## src/rtl/bus_pkg.sv

```systemverilog
// Shared constants for the two-master / two-slave bus arbiter.
package bus_pkg;

    localparam int unsigned BUS_WIDTH_DEF = 8;
    localparam int unsigned ADDR_W        = 8;
    localparam logic [ADDR_W-1:0] S1_ADDR_DEF = 8'h02;
    localparam logic [ADDR_W-1:0] S2_ADDR_DEF = 8'h03;
    localparam int unsigned TIMEOUT_DEF   = 15;

    localparam int unsigned STATE_W = 2;
    typedef logic [STATE_W-1:0] state_t;

    localparam state_t ST_IDLE   = 2'd0;
    localparam state_t ST_ACCESS = 2'd1;
    localparam state_t ST_RESP   = 2'd2;

endpackage

```

## src/rtl/rr_arbiter2.sv

```systemverilog
// Two-requester round-robin selector; grant is combinational, pointer updates on accepted grants.
module rr_arbiter2 (
    input  logic       clock,
    input  logic       reset,
    input  logic [1:0] req,
    input  logic       update,
    output logic [1:0] grant
);

    // r_ptr names the master that wins the next contention
    logic r_ptr;

    always_comb begin
        grant = req;
        if (req == 2'b11) begin
            grant = r_ptr ? 2'b10 : 2'b01;
        end
    end

    always_ff @(posedge clock) begin
        if (reset) begin
            r_ptr <= 1'b0;
        end else if (update && (|req)) begin
            r_ptr <= grant[0];
        end
    end

endmodule

```

## src/rtl/bus_arbiter.sv

```systemverilog
// Two-master to two-slave bus arbiter with address decode, timeout and registered responses.
module bus_arbiter
    import bus_pkg::*;
#(
    parameter int unsigned       BUS_WIDTH = BUS_WIDTH_DEF,
    parameter logic [ADDR_W-1:0] S1_ADDR   = S1_ADDR_DEF,
    parameter logic [ADDR_W-1:0] S2_ADDR   = S2_ADDR_DEF,
    parameter int unsigned       TIMEOUT   = TIMEOUT_DEF
) (
    input  logic                 clock,
    input  logic                 reset,
    input  logic                 m0_req,
    input  logic                 m0_we,
    input  logic [ADDR_W-1:0]    m0_addr,
    input  logic [BUS_WIDTH-1:0] m0_wdata,
    output logic                 m0_ack,
    output logic                 m0_err,
    output logic [BUS_WIDTH-1:0] m0_rdata,
    input  logic                 m1_req,
    input  logic                 m1_we,
    input  logic [ADDR_W-1:0]    m1_addr,
    input  logic [BUS_WIDTH-1:0] m1_wdata,
    output logic                 m1_ack,
    output logic                 m1_err,
    output logic [BUS_WIDTH-1:0] m1_rdata,
    output logic                 s1_wb,
    output logic                 s1_rb,
    output logic [ADDR_W-1:0]    s1_addr,
    output logic [BUS_WIDTH-1:0] s1_wdata,
    input  logic [BUS_WIDTH-1:0] s1_rdata,
    input  logic                 s1_ack,
    output logic                 s2_wb,
    output logic                 s2_rb,
    output logic [ADDR_W-1:0]    s2_addr,
    output logic [BUS_WIDTH-1:0] s2_wdata,
    input  logic [BUS_WIDTH-1:0] s2_rdata,
    input  logic                 s2_ack
);

    localparam int unsigned CNT_W = $clog2(TIMEOUT + 1);

    state_t               r_state,   w_state_n;
    logic                 r_gnt,     w_gnt_n;
    logic                 r_we,      w_we_n;
    logic                 r_sel,     w_sel_n;
    logic [CNT_W-1:0]     r_cnt,     w_cnt_n;
    logic [1:0]           r_m_ack,   w_m_ack_n;
    logic [1:0]           r_m_err,   w_m_err_n;
    logic [BUS_WIDTH-1:0] r_m_rdata  [2];
    logic [BUS_WIDTH-1:0] w_m_rdata_n[2];
    logic [1:0]           r_s_wb,    w_s_wb_n;
    logic [1:0]           r_s_rb,    w_s_rb_n;
    logic [ADDR_W-1:0]    r_s_addr   [2];
    logic [ADDR_W-1:0]    w_s_addr_n [2];
    logic [BUS_WIDTH-1:0] r_s_wdata  [2];
    logic [BUS_WIDTH-1:0] w_s_wdata_n[2];

    logic [1:0]           w_grant;
    logic                 w_update;
    logic                 w_sel_we;
    logic [ADDR_W-1:0]    w_sel_addr;
    logic [BUS_WIDTH-1:0] w_sel_wdata;
    logic                 w_hit1;
    logic                 w_hit2;
    logic                 w_slv_ack;
    logic [BUS_WIDTH-1:0] w_slv_rdata;
    logic                 w_tmo;

    // Requests only matter while idle, so the pointer moves only on IDLE grants
    assign w_update = (r_state == ST_IDLE);

    rr_arbiter2 u_rr (
        .clock  (clock),
        .reset  (reset),
        .req    ({m1_req, m0_req}),
        .update (w_update),
        .grant  (w_grant)
    );

    assign w_sel_we    = w_grant[1] ? m1_we    : m0_we;
    assign w_sel_addr  = w_grant[1] ? m1_addr  : m0_addr;
    assign w_sel_wdata = w_grant[1] ? m1_wdata : m0_wdata;
    assign w_hit1      = (w_sel_addr == S1_ADDR);
    assign w_hit2      = !w_hit1 && (w_sel_addr == S2_ADDR);
    assign w_slv_ack   = r_sel ? s2_ack   : s1_ack;
    assign w_slv_rdata = r_sel ? s2_rdata : s1_rdata;
    assign w_tmo       = (r_cnt == CNT_W'(TIMEOUT - 1));

    always_comb begin
        w_state_n   = r_state;
        w_gnt_n     = r_gnt;
        w_we_n      = r_we;
        w_sel_n     = r_sel;
        w_cnt_n     = r_cnt;
        w_m_ack_n   = 2'b00;
        w_m_err_n   = 2'b00;
        w_m_rdata_n = r_m_rdata;
        w_s_wb_n    = r_s_wb;
        w_s_rb_n    = r_s_rb;
        w_s_addr_n  = r_s_addr;
        w_s_wdata_n = r_s_wdata;
        case (r_state)
            ST_IDLE: begin
                if (|w_grant) begin
                    w_gnt_n = w_grant[1];
                    w_we_n  = w_sel_we;
                    if (w_hit1 || w_hit2) begin
                        w_state_n           = ST_ACCESS;
                        w_sel_n             = w_hit2;
                        w_cnt_n             = '0;
                        w_s_wb_n[w_hit2]    = w_sel_we;
                        w_s_rb_n[w_hit2]    = !w_sel_we;
                        w_s_addr_n[w_hit2]  = w_sel_addr;
                        w_s_wdata_n[w_hit2] = w_sel_wdata;
                    end else begin
                        w_state_n               = ST_RESP;
                        w_m_ack_n[w_grant[1]]   = 1'b1;
                        w_m_err_n[w_grant[1]]   = 1'b1;
                        w_m_rdata_n[w_grant[1]] = '0;
                    end
                end
            end
            ST_ACCESS: begin
                // Ack is checked first so it wins over a coincident timeout
                if (w_slv_ack) begin
                    w_state_n       = ST_RESP;
                    w_s_wb_n[r_sel] = 1'b0;
                    w_s_rb_n[r_sel] = 1'b0;
                    w_m_ack_n[r_gnt] = 1'b1;
                    if (!r_we) begin
                        w_m_rdata_n[r_gnt] = w_slv_rdata;
                    end
                end else if (w_tmo) begin
                    w_state_n          = ST_RESP;
                    w_s_wb_n[r_sel]    = 1'b0;
                    w_s_rb_n[r_sel]    = 1'b0;
                    w_m_ack_n[r_gnt]   = 1'b1;
                    w_m_err_n[r_gnt]   = 1'b1;
                    w_m_rdata_n[r_gnt] = '0;
                end else begin
                    w_cnt_n = r_cnt + CNT_W'(1);
                end
            end
            ST_RESP: begin
                w_state_n = ST_IDLE;
            end
            default: begin
                w_state_n = ST_IDLE;
            end
        endcase
    end

    always_ff @(posedge clock) begin
        if (reset) begin
            r_state   <= ST_IDLE;
            r_gnt     <= 1'b0;
            r_we      <= 1'b0;
            r_sel     <= 1'b0;
            r_cnt     <= '0;
            r_m_ack   <= 2'b00;
            r_m_err   <= 2'b00;
            r_m_rdata <= '{default: '0};
            r_s_wb    <= 2'b00;
            r_s_rb    <= 2'b00;
            r_s_addr  <= '{default: '0};
            r_s_wdata <= '{default: '0};
        end else begin
            r_state   <= w_state_n;
            r_gnt     <= w_gnt_n;
            r_we      <= w_we_n;
            r_sel     <= w_sel_n;
            r_cnt     <= w_cnt_n;
            r_m_ack   <= w_m_ack_n;
            r_m_err   <= w_m_err_n;
            r_m_rdata <= w_m_rdata_n;
            r_s_wb    <= w_s_wb_n;
            r_s_rb    <= w_s_rb_n;
            r_s_addr  <= w_s_addr_n;
            r_s_wdata <= w_s_wdata_n;
        end
    end

    assign m0_ack   = r_m_ack[0];
    assign m0_err   = r_m_err[0];
    assign m0_rdata = r_m_rdata[0];
    assign m1_ack   = r_m_ack[1];
    assign m1_err   = r_m_err[1];
    assign m1_rdata = r_m_rdata[1];
    assign s1_wb    = r_s_wb[0];
    assign s1_rb    = r_s_rb[0];
    assign s1_addr  = r_s_addr[0];
    assign s1_wdata = r_s_wdata[0];
    assign s2_wb    = r_s_wb[1];
    assign s2_rb    = r_s_rb[1];
    assign s2_addr  = r_s_addr[1];
    assign s2_wdata = r_s_wdata[1];

endmodule

```

## config.mk

```make
export PLATFORM = asap7
export DESIGN_NAME = bus_arbiter
export DESIGN_NICKNAME = d
export VERILOG_FILES = /design/src/rtl/bus_pkg.sv /design/src/rtl/rr_arbiter2.sv /design/src/rtl/bus_arbiter.sv
export SDC_FILE = /design/constraint.sdc
export NUM_CORES = 1
export LEC_CHECK = 0
export BUFFER_PORTS_ARGS = -buffer_cell BUFx4_ASAP7_75t_R
export CAP_MARGIN = 10
export CELL_PAD_IN_SITES_DETAIL_PLACEMENT = 1
export CELL_PAD_IN_SITES_GLOBAL_PLACEMENT = 2
export CORE_AREA = 1.5 1.5 11.6 16.8
export CORNER = BC
export CTS_CLUSTER_SIZE = 20
export DETAILED_ROUTE_END_ITERATION = 8
export DIE_AREA = 0 0 13.1 18.3
export PLACE_DENSITY = 0.81
export SYNTH_ARGS = -nofsm -noshare
export SYNTH_HDL_FRONTEND = slang
export SYNTH_SLANG_ARGS = --single-unit
```

## constraint.sdc

```tcl
# times in ps, capacitances in fF
create_clock -name clock -period 282 [get_ports clock]
set_input_delay 56.4 -clock clock [delete_from_list [all_inputs] [get_ports clock]]
set_output_delay 56.4 -clock clock [all_outputs]
set_load 5 [all_outputs]
```

## asap7_excerpts/config.mk

```make
# Excerpt of asap7/config.mk
# A value set with ?= is a default, which the design's own settings replace.
export DONT_USE_CELLS          = *x1p*_ASAP7* *xp*_ASAP7*
export DONT_USE_CELLS          += SDF* ICG*
export MIN_ROUTING_LAYER       ?= M2
export MIN_CLK_ROUTING_LAYER   ?= M4
export MAX_ROUTING_LAYER       ?= M7
```

## asap7_excerpts/tech.lef

```lef
# Excerpt of asap7/lef/asap7_tech_1x_201209.lef
LAYER M2
  TYPE ROUTING ;
  DIRECTION HORIZONTAL ;
  WIDTH 0.018 ;
  PITCH 0.045 0.036 ;
END M2
LAYER M3
  TYPE ROUTING ;
  DIRECTION VERTICAL ;
  PITCH 0.036 ;
  WIDTH 0.018 ;
END M3
LAYER M4
  TYPE ROUTING ;
  DIRECTION HORIZONTAL ;
  PITCH 0.048 ;
  WIDTH 0.024 ;
END M4
LAYER M5
  TYPE ROUTING ;
  DIRECTION VERTICAL ;
  PITCH 0.048 ;
  WIDTH 0.024 ;
END M5
LAYER M6
  TYPE ROUTING ;
  DIRECTION HORIZONTAL ;
  PITCH 0.064 ;
  WIDTH 0.032 ;
END M6
LAYER M7
  TYPE ROUTING ;
  DIRECTION VERTICAL ;
  PITCH 0.064 ;
  WIDTH 0.032 ;
  TYPE ROUTING ;
  DIRECTION VERTICAL ;
END M7
# Excerpt of asap7/lef/asap7sc7p5t_28_R_1x_220121a.lef
SITE asap7sc7p5t
  CLASS CORE ;
  SIZE 0.054 BY 0.270 ;
END asap7sc7p5t
```

## asap7_excerpts/setRC.tcl

```tcl
# Excerpt of asap7/setRC.tcl
# kohm/um and fF/um, for estimates until the routed wires are extracted.
set_layer_rc -layer M2 -resistance 4.62311E-02 -capacitance 1.84542E-01
set_layer_rc -layer M3 -resistance 3.63251E-02 -capacitance 1.53955E-01
set_layer_rc -layer M4 -resistance 2.03083E-02 -capacitance 1.89434E-01
set_layer_rc -layer M5 -resistance 1.93005E-02 -capacitance 1.71593E-01
set_layer_rc -layer M6 -resistance 1.18619E-02 -capacitance 1.76146E-01
set_layer_rc -layer M7 -resistance 1.25311E-02 -capacitance 1.47030E-01
set_wire_rc -signal -resistance 3.23151E-02 -capacitance 1.73323E-01
set_wire_rc -clock -resistance 5.13971E-02 -capacitance 1.44549E-01
```

## asap7_excerpts/cells.lib

```liberty
/* An excerpt, not the whole library; the values are those that the flow read. It holds, for a
   selection of cell families, the type with the most total area after synthesis of run 1. It also
   covers part of the worst setup path after layout of run 1. Delay tables are given for some arcs
   of that path. Where several tables fit an arc's edges, the slowest sets its delay; tables that
   set no delay on this path are left out. All files have the units and conditions of the first.
   Other cells, attributes and tables are omitted. */
/* asap7/lib/NLDM/asap7sc7p5t_INVBUF_RVT_FF_nldm_220122.lib.gz */
library (asap7sc7p5t_INVBUF_RVT_FF_nldm_211120) {
  delay_model : table_lookup;
  capacitive_load_unit (1,ff);
  leakage_power_unit : "1pW";
  time_unit : "1ps";
  voltage_unit : "1V";
  nom_temperature : 0;
  nom_voltage : 0.77;
  operating_conditions (PVT_0P77V_0C) {
    process : 1;
    temperature : 0;
    voltage : 0.77;
  }
  cell (INVx1_ASAP7_75t_R) {
    area : 0.04374;
    leakage_power () {
      value : 32.6162;
    }
    pin (Y) {
      direction : output;
      function : "!A";
    }
    pin (A) {
      direction : input;
      capacitance : 0.683716;
      rise_capacitance : 0.683678;
      fall_capacitance : 0.683716;
    }
  }
}
/* asap7/lib/NLDM/asap7sc7p5t_OA_RVT_FF_nldm_211120.lib.gz */
library (asap7sc7p5t_OA_RVT_FF_nldm_211120) {
  lu_table_template (delay_template_7x7_x1) {
    variable_1 : input_net_transition;
    variable_2 : total_output_net_capacitance;
  }
  cell (OA211x2_ASAP7_75t_R) {
    area : 0.11664;
    pin (Y) {
      direction : output;
      function : "(A1 * B * C) + (A2 * B * C)";
      timing () {
        related_pin : "B";
        timing_sense : positive_unate;
        timing_type : combinational;
        when : "(A1 * A2 * C)";
        cell_fall (delay_template_7x7_x1) {
          index_1 ("5, 10, 20, 40, 80, 160, 320");
          index_2 ("1.44, 2.88, 5.76, 11.52, 23.04, 46.08, 92.16");
          values ( \
            "25.5709, 28.4498, 33.0229, 40.6906, 54.6497, 81.6411, 135.344", \
            "27.1545, 30.0301, 34.6137, 42.2793, 56.2518, 83.2508, 136.919", \
            "30.2822, 33.1619, 37.7473, 45.4664, 59.4371, 86.4662, 140.152", \
            "37.2423, 40.0897, 44.6696, 52.339, 66.1468, 93.1346, 146.809", \
            "48.6831, 51.7503, 56.5542, 64.3494, 78.3568, 105.297, 158.872", \
            "65.2794, 68.6959, 73.9071, 82.1731, 96.3258, 123.216, 176.919", \
            "90.0987, 93.9446, 99.7867, 108.586, 123.282, 150.49, 204.032" \
          );
        }
      }
    }
    pin (A1) {
      direction : input;
      capacitance : 0.541166;
      rise_capacitance : 0.536639;
      fall_capacitance : 0.541166;
    }
    pin (A2) {
      direction : input;
      capacitance : 0.570419;
      rise_capacitance : 0.570067;
      fall_capacitance : 0.570419;
    }
    pin (B) {
      direction : input;
      capacitance : 0.437017;
      rise_capacitance : 0.437017;
      fall_capacitance : 0.430291;
    }
    pin (C) {
      direction : input;
      capacitance : 0.447261;
      rise_capacitance : 0.447261;
      fall_capacitance : 0.439142;
    }
  }
}
/* asap7/lib/NLDM/asap7sc7p5t_SIMPLE_RVT_FF_nldm_211120.lib.gz */
library (asap7sc7p5t_SIMPLE_RVT_FF_nldm_250407) {
  lu_table_template (delay_template_7x7) {
    variable_1 : input_net_transition;
    variable_2 : total_output_net_capacitance;
  }
  cell (AND3x1_ASAP7_75t_R) {
    area : 0.08748;
    cell_leakage_power : 64.4823;
    leakage_power () {
      value : 64.4823;
    }
    pin (Y) {
      direction : output;
      function : "(A * B * C)";
    }
    pin (A) {
      direction : input;
      capacitance : 0.653322;
      rise_capacitance : 0.652422;
      fall_capacitance : 0.653322;
    }
    pin (B) {
      direction : input;
      capacitance : 0.612447;
      rise_capacitance : 0.612447;
      fall_capacitance : 0.601276;
    }
    pin (C) {
      direction : input;
      capacitance : 0.645417;
      rise_capacitance : 0.645417;
      fall_capacitance : 0.633478;
    }
  }
  cell (AND4x1_ASAP7_75t_R) {
    area : 0.10206;
    pin (Y) {
      direction : output;
      function : "(A * B * C * D)";
      timing () {
        related_pin : "A";
        timing_sense : positive_unate;
        timing_type : combinational;
        cell_rise (delay_template_7x7) {
          index_1 ("5, 10, 20, 40, 80, 160, 320");
          index_2 ("0.72, 1.44, 2.88, 5.76, 11.52, 23.04, 46.08");
          values ( \
            "19.0343, 21.9196, 26.763, 35.1599, 50.6907, 81.0058, 141.408", \
            "20.1919, 23.0759, 27.9072, 36.3079, 51.8426, 82.1656, 142.56", \
            "22.7831, 25.654, 30.4707, 38.8797, 54.4157, 84.7502, 145.151", \
            "26.5672, 29.4923, 34.4487, 42.9974, 58.6001, 88.9564, 149.341", \
            "32.1184, 34.9977, 39.8546, 48.3928, 64.3509, 94.8272, 155.25", \
            "40.0788, 43.1041, 48.04, 56.4887, 72.2056, 102.867, 163.706", \
            "51.695, 55.0358, 60.1976, 68.893, 84.6204, 115.229, 175.99" \
          );
        }
      }
    }
    pin (A) {
      direction : input;
      capacitance : 0.65759;
      rise_capacitance : 0.656388;
      fall_capacitance : 0.65759;
    }
    pin (B) {
      direction : input;
      capacitance : 0.613859;
      rise_capacitance : 0.613859;
      fall_capacitance : 0.603316;
    }
    pin (C) {
      direction : input;
      capacitance : 0.612111;
      rise_capacitance : 0.612111;
      fall_capacitance : 0.600632;
    }
    pin (D) {
      direction : input;
      capacitance : 0.630056;
      rise_capacitance : 0.630056;
      fall_capacitance : 0.617848;
    }
  }
  cell (NAND2x1_ASAP7_75t_R) {
    area : 0.08748;
    cell_leakage_power : 73.0228;
    leakage_power () {
      value : 73.0228;
    }
    pin (Y) {
      direction : output;
      function : "(!A) + (!B)";
    }
    pin (A) {
      direction : input;
      capacitance : 1.07898;
      rise_capacitance : 1.07898;
      fall_capacitance : 1.04531;
    }
    pin (B) {
      direction : input;
      capacitance : 1.08055;
      rise_capacitance : 1.07894;
      fall_capacitance : 1.08055;
    }
  }
}
/* asap7/lib/NLDM/asap7sc7p5t_SEQ_RVT_FF_nldm_220123.lib */
library (asap7sc7p5t_SEQ_RVT_FF_nldm_220123) {
  cell (DFFHQNx1_ASAP7_75t_R) {
    area : 0.2916;
    leakage_power () {
      value : 150.698;
    }
    pin (QN) {
      direction : output;
      function : "IQN";
    }
    pin (CLK) {
      direction : input;
      capacitance : 0.52201;
      rise_capacitance : 0.517449;
      fall_capacitance : 0.52201;
    }
    pin (D) {
      direction : input;
      capacitance : 0.62135;
      rise_capacitance : 0.62135;
      fall_capacitance : 0.619256;
    }
    ff (IQN,IQNN) {
      clocked_on : "CLK";
      next_state : "!D";
    }
  }
}
```

After elaboration in Yosys (flattened, before gate mapping) --
Index checks and enable logic that the tools add are counted.
Cells by class: $add $sub $neg 1, order comparisons 14, equal/unequal tests 12, multiplexer cells 59, bitwise operators 10, reduce and logical (&&, ||, !) cells 22
Operators by type and width (number):
- $mux 16 | 5
- $bwmux 16 | 3
- $mux 8 | 6
- $mux 2 | 19
- $and 16x16->16 | 2
- $not 16->16 | 2
- $pmux 16 s2 | 1
- $demux 8 s1 | 3
- $pmux 2 s2 | 5
- $eq 8x2->1 const B | 2
- $mux 4 | 4
- $ne 2x2->1 const B | 5
- $reduce_and 5->1 | 2
- $logic_and 1x1->1 | 9
- $lt 1x2->1 const B | 4
- $pmux 4 s2 | 1
- $ge 2x2->1 const B | 3
- $lt 2x1->1 const B | 3
- $mux 1 | 6
- $ne 3x3->1 const B | 2
- $not 1->2 | 3
- $add 4x1->4 const B | 1
- $and 2x2->2 | 2
- $bwmux 2 | 2
- 14 further kinds | 23
Word-level totals: bits in registers 66, bits of input ports 56, logic and storage cells 134

Depth between registers and ports, before layout --
Gate-level depths: netlist of run 1.
depth in word-level cells 14, depth in mapped cells 10

By module --
Synthesis of run 1 repeated with hierarchy kept, for this count alone.
Second synthesis, totals: cells, all modules 346, area, all modules 43.376 µm²
Modules (own cells, without submodules):
- bus_arbiter | instances 1, cells an instance 338, area an instance 42.472 µm², seq. area each 18.954 µm²
- rr_arbiter2 | instances 1, cells an instance 8, area an instance 0.904 µm², seq. area each 0.292 µm²

Worst setup path before layout of run 1 --
No wires, ideal clock.
kind input-to-reg, from input m1_req, to register r_s_wdata, in the netlist s2_wdata[0], data arrival time 225.7 ps, data required time 266.8 ps, setup slack 41.0 ps, stages on the path 9, path through BUFx4f -> INVx3 -> OA211x2 -> OA222x2 -> BUFx6f -> AND4x1 -> BUFx3 -> BUFx3 -> OA211x2
On the way: cells in the longest elaborated chain, start to end 12
RTL lines:
- start: declaration | line bus_arbiter.sv:19 | input logic m1_req,
- $eq 2x2->1 | line rr_arbiter2.sv:15 | if (req == 2'b11) begin
- $mux 2 * | line rr_arbiter2.sv:15
- $mux 8 | line bus_arbiter.sv:81 | assign w_sel_addr = w_grant[1] ? m1_addr : m0_addr;
- $eq 8x2->1 | line bus_arbiter.sv:83 | assign w_hit1 = (w_sel_addr == S1_ADDR);
- $logic_not 1->1 | line bus_arbiter.sv:84 | assign w_hit2 = !w_hit1 && (w_sel_addr == S2_ADDR);
- $logic_and 1x1->1 | line bus_arbiter.sv:84
- $not 1->2 (not written as such) | line bus_arbiter.sv:114 | w_s_wdata_n[w_hit2] = w_sel_wdata;
- $ge 2x2->1 (not written as such) / $lt 2x1->1 (equally long branches) | line bus_arbiter.sv:114
- $logic_and 1x1->1 (not written as such) | line bus_arbiter.sv:114
- $mux 8 (not written as such) | line bus_arbiter.sv:114
- $demux 8 s1 | line bus_arbiter.sv:114
- $bwmux 16 | line bus_arbiter.sv:114
- end signal: assignment | line bus_arbiter.sv:179 | r_s_wdata <= w_s_wdata_n;
- end: declaration | line bus_arbiter.sv:55 | logic [BUS_WIDTH-1:0] r_s_wdata [2];
Mark *: on every way between the ends. The rest lies on a longest branch, timed or not. A chain may end at the register's enable or synchronous reset.

Final worst setup path of run 1 --
from register u_rr.r_ptr, to register r_s_wdata, in the netlist s2_wdata[2]
On the way: cells in the longest elaborated chain, start to end 12
RTL lines:
- start: declaration | line rr_arbiter2.sv:11 | logic r_ptr;
- start signal: assignment | line rr_arbiter2.sv:24 | r_ptr <= grant[0];
- $mux 2 * | line rr_arbiter2.sv:16 | grant = r_ptr ? 2'b10 : 2'b01;
- $mux 2 * | line rr_arbiter2.sv:15
- $mux 8 | line bus_arbiter.sv:81
- $eq 8x2->1 | line bus_arbiter.sv:83
- $logic_not 1->1 | line bus_arbiter.sv:84
- $logic_and 1x1->1 | line bus_arbiter.sv:84
- $not 1->2 (not written as such) | line bus_arbiter.sv:114
- $ge 2x2->1 (not written as such) / $lt 2x1->1 (equally long branches) | line bus_arbiter.sv:114
- $logic_and 1x1->1 (not written as such) | line bus_arbiter.sv:114
- $mux 8 (not written as such) | line bus_arbiter.sv:114
- $demux 8 s1 | line bus_arbiter.sv:114
- $bwmux 16 | line bus_arbiter.sv:114
Marked as above.

Cells and area after synthesis of run 1, for the excerpt's cell types --
Instances and area:
- DFFHQNx1 | number 66, area of all instances 19.246 µm²
- INVx1 | number 74, area of all instances 3.237 µm²
- AND3x1 | number 33, area of all instances 2.887 µm²
- NAND2x1 | number 32, area of all instances 2.799 µm²
- OA211x2 | number 19, area of all instances 2.216 µm²
- AND4x1 | number 5, area of all instances 0.510 µm²
- other types (32) | number 167, area of all instances 18.167 µm²
- total | number 396, area of all instances 49.062 µm²

Slew, load and delay along the final worst setup path of run 1 --
Loads are pin plus wire capacitance. Wire resistance can move a delay away from a plain table lookup.
Launch: kind reg-to-reg, launch clock arrival 46.1 ps
Arc by arc:
- DFFHQNx1 | arc CLK->QN, transitions rise->fall, wire delay to the input 0.0 ps, slew at the input 17.3 ps, load 5.74 fF, arc delay 53.4 ps
- NAND2x2 | arc A->Y, transitions fall->rise, wire delay to the input 0.8 ps, slew at the input 39.4 ps, load 7.77 fF, arc delay 27.4 ps
- BUFx3 | arc A->Y, transitions rise->rise, wire delay to the input 0.7 ps, slew at the input 34.7 ps, load 7.00 fF, arc delay 23.7 ps
- AND3x1 | arc C->Y, transitions rise->rise, wire delay to the input 0.2 ps, slew at the input 18.6 ps, load 2.02 fF, arc delay 23.2 ps
- AO21x1 | arc B->Y, transitions rise->rise, wire delay to the input 0.1 ps, slew at the input 17.3 ps, load 3.59 fF, arc delay 21.3 ps
- AND4x1 | arc A->Y, transitions rise->rise, wire delay to the input 0.3 ps, slew at the input 25.0 ps, load 0.72 fF, arc delay 23.7 ps
- BUFx3 | arc A->Y, transitions rise->rise, wire delay to the input 0.1 ps, slew at the input 10.5 ps, load 16.46 fF, arc delay 25.8 ps
- NAND2x1 | arc A->Y, transitions rise->fall, wire delay to the input 4.1 ps, slew at the input 40.2 ps, load 0.52 fF, arc delay 8.3 ps
- OA211x2 | arc B->Y, transitions fall->fall, wire delay to the input 0.0 ps, slew at the input 9.1 ps, load 0.84 fF, arc delay 25.7 ps
End of the path: data arrival time 284.9 ps, data required time 328.8 ps, setup slack 43.9 ps

==> results.sh, run 1 <==
export IMPL_hold_buffers=0
export IMPL_wl_m3_um=651
export IMPL_outcome="finished, final reports clean"
export IMPL_fin_crit_sh_pct=84.42
export IMPL_cts_buffers=9
export IMPL_critPathKind="reg2reg"
export IMPL_critPathLaunchType="flop"
export IMPL_yosysTopAreaCellShare_pct=39.23
export IMPL_port_buffers=111
export IMPL_final_antenna_net_count=0
export IMPL_cts_path_max_buffers=2
export IMPL_grt_pass1_vias=3840
export IMPL_p_per_area_nw_per_um2=13130
export IMPL_holdPathStages=2
export IMPL_final_max_slew_violation_count=0
export IMPL_crit_required_ps=329
export IMPL_vias=3884
export IMPL_pin_count=112
export IMPL_arrival_ps=285
export IMPL_grt_overflow_total=0
export IMPL_drive_gt1_share_pct=40.43
export IMPL_die_w_um=13.10
export IMPL_synth_nets=452
export IMPL_setup_tns_ps=0
export IMPL_reg2regPathDepth=8
export IMPL_slew_headroom_pct=62.49
export IMPL_grt_pass1_wl_um=1970
export IMPL_clk_pin_slew_ps=18
export IMPL_clk_latency_ps=47
export IMPL_cts_resized=0
export IMPL_netlist_area_um2=49.06
export IMPL_rsz0062_at_grt="false"
export IMPL_async_flop_share_pct=0
export IMPL_yosysSeqAreaShare_pct=39.23
export IMPL_finalSetupViolCount=0
export IMPL_synth_most_common_cell="INVx1"
export IMPL_hold_ws_ps=24.49
export IMPL_die_height_um=18.30
export IMPL_leakage_nw=43.15
export IMPL_ir_worst_vdd_mv=4.704
export IMPL_min_period_ps=238.1
export IMPL_drcViolationCount=0
export IMPL_grt_max_degree=23
export IMPL_cts_sinks=66
export IMPL_hpwl_um=1039
export IMPL_yosysUniqueCellTypes=38
export IMPL_ys_top_cells_by_count="INVx1 (74), DFFHQNx1 (66), AND3x1 (33)"
export IMPL_die_area_um2=239.7
export IMPL_hold_class="in2reg"
export IMPL_postCtsSetupBuffers=0
export IMPL_drv_cap=0
export IMPL_cts_tree="done"
export IMPL_wl_m4_um=116
export IMPL_drt_pass1_iter_count=3
export IMPL_wl_m2_um=448
export IMPL_grt_usage_pct=6.467
export IMPL_fmax_ghz=4.201
export IMPL_rows=56
export IMPL_fin_skew_ps=2.701
export IMPL_yosys_area_top_type="DFFHQNx1"
export IMPL_syn_inst=396
export IMPL_root_buffer="BUFx4"
export IMPL_crit_path_end_kind="flop"
export IMPL_core_um2=151.9
export IMPL_yosysWarnings=1
export IMPL_cts_htree_levels=3
export IMPL_antennaDiodeCount=0
export IMPL_nNetsFinal=563
export IMPL_vias_per_cell=6.224
export IMPL_start_util_pct=32.31
export IMPL_hold_violations=0
export IMPL_drtIter0Drc=73
export IMPL_synth_seq_cells=66
export IMPL_critPathMaxFanout=18
export IMPL_synth_flop_cell="DFFHQNx1"
export IMPL_synth_area_per_cell_um2=0.1239
export IMPL_max_slew_worst_pin_slew_ps=120.0
export IMPL_totalWireLength_um=1263
export IMPL_wl_per_cell_um=2.024
export IMPL_area_growth_pct=33.79
export IMPL_yosys_top_cells_area="DFFHQNx1 (39%), INVx1 (6.6%), AND3x1 (5.9%)"
export IMPL_gp_congestion=0.5273
## kinds of logic after synthesis
kind of cell | after synthesis | synth area share, %
AND/OR/NAND/NOR | 127 | 23.68
buffers and inverters | 97 | 10.91
AO/OA/AOI/OAI | 106 | 26.18
flip-flops | 66 | 39.23
## routing by layer
metal	vias to the layer above	global-route usage (%)	share of wire, %
M6	0	0	0
M1	1592	-	-
M4	52	3.613	9.2
M3	178	13.71	52
M2	2062	12.15	35
M5	0	1.974	3.6
M7	-	0	0
## flip-flops by register name, indices dropped and copies added (netlist names), 2 cells and up
name / flops
s1_wdata: 8
r_state: 2
r_cnt: 4
s2_addr: 8
r_m_ack: 2
r_s_rb: 2
m1_rdata: 8
r_s_wb: 2
s1_addr: 8
m0_rdata: 8
s2_wdata: 8
r_m_err: 2
## path summary, 6_finish.rpt
path	from	end	slack, ps
worst max register to register	u_rr.r_ptr	s2_wdata[2]	44
worst max-delay path	u_rr.r_ptr	s2_wdata[2]	44
worst min-delay path	reset	r_cnt[3]	24
worst min register to register	m1_rdata[1]	m1_rdata[1]	35
## where the power goes
group / switching [mW] / internal [mW]
Sequential: 0.00469 / 0.357
Combinational: 0.0621 / 0.0617
Clock: 0.149 / 0.227
Total: 0.216 / 0.646
## area by class of cell
class	instances	area [µm²]
repair buffers	122	12.35
clock buffers	13	2.260
well taps	112	3.266
inverters	75	3.310
flip-flops and latches	66	19.25
fillers	990	86.23
clock inverters	3	0.7436
multi-input cells	233	24.47
## placed cells by master, fill, tap and decap left out, drive strengths merged
cell type / count
AO221: 3
AO32: 22
AOI22: 1
OR5: 1
OA31: 1
AND4: 5
NAND3: 2
OAI21: 4
OAI22: 2
OA211: 19
INV: 76
NOR2: 7
OR2: 6
AOI221: 2
CKINVDC: 2
OA21: 14
DFFHQN: 66
AO211: 1
AO21: 15
AO222: 1
OR3: 10
BUF: 135
OA222: 1
AND3: 33
NAND2: 33
NOR3: 1
OA221: 2
AOI21: 15
AOI211: 1
AND2: 20
AO33: 1
OR4: 9
AO31: 1
## worst max-delay path, cell delays in order, from the launching register on
cell and delay (ps):
DFFHQNx1 53, NAND2x2 27, BUFx3 24, AND3x1 23, AO21x1 21, AND4x1 24
BUFx3 26, NAND2x1 8, OA211x2 26
## per-stage QoR
| stage | instances | util, % | cell area (µm²) | worst slack (ps) | power, mW |
|---|---|---|---|---|---|
| CTS | 624 | 43.22 | 65.64 | 44.40 | 0.8674 |
| global route | 624 | 43.22 | 65.64 | 34.59 | 0.8818 |
| global placement | 608 | 41.24 | 62.64 | 23.60 | 0.4988 |
| floorplan | 396 | - | 49.06 | 41.04 | 0.4561 |
| detailed placement | 608 | 41.24 | 62.64 | 20.64 | 0.4997 |
| finish | 624 | 43.22 | 65.64 | 43.95 | 0.8621 |
No activity file was read; power rests on OpenSTA's default activity.
==> run 2, diff against run 1 <==
==> constraint.sdc (replaced) <==
# times in ps, capacitances in fF
create_clock -name clock -period 220 [get_ports clock]
set_input_delay 44 -clock clock [delete_from_list [all_inputs] [get_ports clock]]
set_output_delay 44 -clock clock [all_outputs]
set_load 5 [all_outputs]
==> run 2 against run 1 <==
  * Sequential cell count did not move
  * Wire length rose by 3.2%
  * Fmax rose by 12%
  * Critical endpoint is now r_s_wb[0]
  * Largest power group is now registers
==> results.sh, run 2 (synthesized netlist as in run 1, its figures left out) <==
export IMPL_wl_per_cell_um=2.003
export IMPL_rsz0062_at_grt="false"
export IMPL_final_max_slew_violation_count=0
export IMPL_grt_pass1_vias=4162
export IMPL_die_area_um2=239.7
export IMPL_grt_usage_pct=6.750
export IMPL_drcViolationCount=0
export IMPL_die_height_um=18.30
export IMPL_p_per_area_nw_per_um2=15760
export IMPL_pin_count=112
export IMPL_cts_resized=0
export IMPL_core_um2=151.9
export IMPL_arrival_ps=259
export IMPL_reg2regPathDepth=6
export IMPL_power_frac_comb_pct=16.4
export IMPL_grt_pass1_wl_um=2082
export IMPL_cts_buffers=9
export IMPL_final_antenna_net_count=0
export IMPL_drive_gt1_share_pct=43.78
export IMPL_drv_cap=0
export IMPL_clk_latency_ps=47
export IMPL_cts_htree_levels=3
export IMPL_critPathMaxFanout=6
export IMPL_rows=56
export IMPL_setup_tns_ps=0
export IMPL_final_cell_mix="BUFx4 (120), INVx1 (74), DFFHQNx1 (65), AND3x1 (33)"
export IMPL_fin_skew_ps=2.851
export IMPL_layout_commonest_cell="BUFx4"
export IMPL_outcome="finished, final reports clean"
export IMPL_postPlaceCellArea_um2=65.33
export IMPL_grt_overflow_total=0
export IMPL_hpwl_um=1072
export IMPL_fin_crit_sh_pct=96.95
export IMPL_setup_slack_ps=6.709
export IMPL_cts_sinks=66
export IMPL_final_cells=651
export IMPL_crit_path_start="u_rr.r_ptr"
export IMPL_place_ws_ps=-10.61
export IMPL_place_inst=634
export IMPL_p_sw_uw=274.1
export IMPL_port_buffers=111
export IMPL_min_period_ps=213.3
export IMPL_nNetsFinal=590
export IMPL_totalWireLength_um=1304
export IMPL_r2r_start="u_rr.r_ptr"
export IMPL_crit_required_ps=266
export IMPL_start_util_pct=32.31
export IMPL_slew_headroom_pct=65.88
export IMPL_multi_input_area_um2=24.52
export IMPL_hold_buffers=0
export IMPL_ir_worst_vdd_mv=6.349
export IMPL_clock_power_share_pct=40.3
export IMPL_regToRegEndpoint="r_s_wb[0]"
export IMPL_max_slew_worst_pin_slew_ps=109.2
export IMPL_vias_per_cell=6.258
export IMPL_critPathKind="reg2reg"
export IMPL_drt_pass1_iter_count=4
export IMPL_hold_violations=0
export IMPL_vias=4074
export IMPL_cts_tree="done"
export IMPL_p_sw_share_pct=25.68
export IMPL_leakage_nw=46.33
export IMPL_hold_class="in2reg"
export IMPL_gp_congestion=0.5450
export IMPL_drtIter0Drc=118
export IMPL_internal_power_uw=793.0
export IMPL_sequentialPowerShare_pct=43.3
export IMPL_cp_endpoint="r_s_wb[0]"
export IMPL_area_growth_pct=37.98
export IMPL_critPathLaunchType="flop"
export IMPL_finalSetupViolCount=0
export IMPL_crit_path_end_kind="flop"
export IMPL_root_buffer="BUFx4"
export IMPL_regArea_um2=19.26
export IMPL_cts_path_max_buffers=2
export IMPL_reg2reg_slack_ps=7
export IMPL_clk_pin_slew_ps=18
export IMPL_fmax_ghz=4.688
export IMPL_antennaDiodeCount=0
export IMPL_fillers=1019
export IMPL_design_area_um2=67.69
export IMPL_hold_ws_ps=13.36
export IMPL_die_w_um=13.10
export IMPL_grt_max_degree=21
run 2: through the flow:
| stage | power, mW | utilization (%) |
|---|---|---|
| 2_1_floorplan | 0.5852 | - |
| 3_3_place_gp | 0.6524 | 43.02 |
| 3_5_place_dp | 0.6536 | 43.02 |
| 4_1_cts | 1.070 | 44.52 |
| 5_1_grt | 1.090 | 44.58 |
| 6_report | 1.067 | 44.58 |
run 2: critical path, cell delays in order, from the launching register on:
cell and delay (ps):
DFFHQNx2 49, AND2x2 23, OR5x1 32, AO222x2 37
AND2x2 23, OR4x1 24, AO32x1 23
run 2: layout make-up:
class / count / area share [%]
clock buffer: 13 / 2.929
clock inverter: 3 / 0.4308
inverter: 75 / 4.889
multi-input combinational: 233 / 36.23
sequential: 66 / 28.45
tap: 112 / 4.824
timing repair buffer: 149 / 22.25
run 2: worst min-delay path by stage:
stage,to,startpoint,slack (ps),cells past startpoint
6_report,r_s_rb[1],reset,13,2
3_3_place_gp,m1_rdata[7],m1_rdata[7],36,1
3_5_place_dp,m1_rdata[7],m1_rdata[7],36,1
4_1_cts,r_cnt[3],reset,12,2
2_1_floorplan,m1_rdata[1],m1_rdata[1],34,1
5_1_grt,r_cnt[3],reset,12,2
run 2: power groups by stage:
stage | combinational, mW | sequential, mW | clock (mW)
floorplan | 0.107 | 0.478 | 0
global placement | 0.173 | 0.479 | 0
detailed placement | 0.174 | 0.480 | 0
CTS | 0.175 | 0.462 | 0.433
global route | 0.183 | 0.462 | 0.446
finish | 0.175 | 0.462 | 0.430
run 2: per-layer routing:
layer  up-vias  wire (µm)  global-route usage (%)
M1        1646          -                       -
M2        2145        473                   13.19
M3         217        670                   14.26
M4          66        110                   3.019
M5           0         50                   2.303
M6           0          0                       0
M7           -          0                       0
run 2: what timing repair did:
item,CTS,global route
setup endpoints to repair,0,17
endpoints found under the hold margin,0,0
setup buffers,0,1
==> run 3, diff against run 2 <==
--- a/config.mk
+++ b/config.mk
@@ -9,11 +9,11 @@
 export CAP_MARGIN = 10
 export CELL_PAD_IN_SITES_DETAIL_PLACEMENT = 1
 export CELL_PAD_IN_SITES_GLOBAL_PLACEMENT = 2
-export CORE_AREA = 1.5 1.5 11.6 16.8
+export CORE_AREA = 1.5 1.5 10.9 18
 export CORNER = BC
 export CTS_CLUSTER_SIZE = 20
 export DETAILED_ROUTE_END_ITERATION = 8
-export DIE_AREA = 0 0 13.1 18.3
+export DIE_AREA = 0 0 12.4 19.5
 export PLACE_DENSITY = 0.81
 export SYNTH_ARGS = -nofsm -noshare
 export SYNTH_HDL_FRONTEND = slang
==> run 3 against run 2 <==
  * Critical path depth stayed put
  * Fmax is 1.5% lower
  * Largest cell class unchanged
  * Global-route usage is 0.053 points higher
  * Sequential cell count stayed put
  * Combinational power hardly changed
  * Clock skew is 0.69 ps higher
==> results.sh, run 3 (synthesized netlist as in run 1, its figures left out) <==
export IMPL_outcome="finished, final reports clean"
export IMPL_cts_sinks=66
export IMPL_nNetsFinal=584
export IMPL_drv_cap=0
export IMPL_crit_path_end_kind="flop"
export IMPL_cts_tree="done"
export IMPL_cts_htree_levels=3
export IMPL_root_buffer="BUFx4"
export IMPL_critPathLaunchType="flop"
export IMPL_slowest_delay_ps=51
export IMPL_port_buffers=111
export IMPL_fillers=995
export IMPL_totalWireLength_um=1345
export IMPL_design_area_um2=67.90
export IMPL_cp_top_family="simple AND/OR/NAND/NOR gates"
export IMPL_critPathMaxFanout=7
export IMPL_vias_per_cell=6.167
export IMPL_antennaDiodeCount=0
export IMPL_finalSetupViolCount=0
export IMPL_gp_congestion=0.5407
export IMPL_max_slew_worst_pin_slew_ps=60.56
export IMPL_grt_usage_pct=6.803
export IMPL_hold_violations=0
export IMPL_min_period_ps=216.4
export IMPL_leakage_nw=46.13
export IMPL_crit_required_ps=265
export IMPL_die_area_um2=241.8
export IMPL_fin_skew_ps=3.540
export IMPL_rows=60
export IMPL_cts_buffers=9
export IMPL_arrival_ps=262
export IMPL_start_util_pct=32.42
export IMPL_fmax_ghz=4.620
export IMPL_drt_pass1_iter_count=4
export IMPL_hold_ws_ps=12.10
export IMPL_slew_headroom_pct=81.07
export IMPL_fin_util_pct=44.87
export IMPL_cts_path_max_buffers=2
export IMPL_drtIter0Drc=37
export IMPL_wl_per_cell_um=2.060
export IMPL_grt_overflow_total=0
export IMPL_area_growth_pct=38.39
export IMPL_drive_gt1_share_pct=43.15
export IMPL_crit_buf_inv=0
export IMPL_rsz0062_at_grt="false"
export IMPL_die_w_um=12.40
export IMPL_p_per_area_nw_per_um2=16100
export IMPL_layout_commonest_cell="BUFx4"
export IMPL_hpwl_um=1113
export IMPL_cpMaxStageDelayCell="DFFHQNx2"
export IMPL_final_antenna_net_count=0
export IMPL_clk_latency_ps=48
export IMPL_pin_count=112
export IMPL_die_height_um=19.50
export IMPL_critPathKind="reg2reg"
export IMPL_drcViolationCount=0
export IMPL_clk_pin_slew_ps=20
export IMPL_grt_max_degree=43
export IMPL_grt_pass1_wl_um=2081
export IMPL_crit_chain="AND2x4 -> OR5x1 -> AO222x2 -> AND2x2 -> OR4x1 -> AO32x1"
export IMPL_final_cell_mix="BUFx4 (120), INVx1 (74), DFFHQNx1 (65), AND3x1 (33), NAND2x1 (31)"
export IMPL_postPlaceCellArea_um2=65.19
export IMPL_grt_pass1_vias=4059
export IMPL_vias=4027
export IMPL_fin_crit_sh_pct=98.38
export IMPL_hold_class="in2reg"
export IMPL_final_max_slew_violation_count=0
export IMPL_ir_worst_vdd_mv=4.745
export IMPL_core_um2=151.3
run 3: worst paths after layout:
| path | startpoint | endpoint | slack (ps) | cells after the start |
|---|---|---|---|---|
| min | reset | r_cnt[3] | 12 | 2 |
| max | u_rr.r_ptr | r_s_wb[0] | 4 | 6 |
| min reg2reg | m1_rdata[1] | m1_rdata[1] | 36 | 1 |
| max reg2reg | u_rr.r_ptr | r_s_wb[0] | 4 | 6 |
run 3: final cells by class:
class	instances	area (µm²)	share of cell area, %
clock buffers	12	2.027	2.985
clock inverters	4	0.6269	0.9233
inverters	75	3.310	4.874
multi-input cells	233	24.58	36.20
flip-flops and latches	66	19.26	28.37
well taps	120	3.499	5.154
repair buffers	143	14.59	21.49
run 3: per-layer routing:
metal,vias to the layer above,wire (µm),global-route usage (%),share of wire (%)
M1,1634,-,-,-
M2,2151,426,11.38,32
M3,191,734,15.63,55
M4,51,133,3.607,9.9
M5,0,51,2.228,3.8
M6,0,0,0,0
M7,-,0,0,0
run 3: report_power, final:
part | switching, mW | internal [mW]
Clock | 0.195 | 0.264
Combinational | 0.0867 | 0.0875
Sequential | 0.00317 | 0.458
Total | 0.284 | 0.809
run 3: per-stage QoR:
step,cells,setup TNS [ps],worst slack (ps),total power [mW]
2_1_floorplan,396,-50.11,-8.493,0.5852
3_3_place_gp,637,-146.6,-9.553,0.6511
5_1_grt,653,0,0.3473,1.119
3_5_place_dp,637,-227.4,-10.82,0.6523
6_report,653,0,3.563,1.094
4_1_cts,653,0,3.284,1.099
run 3: timing repair:
item                                    4_1_cts  5_1_grt
setup buffers                                 0        0
hold buffers                                  0        0
resized for setup                             0        1
endpoints found under the setup margin        0        3
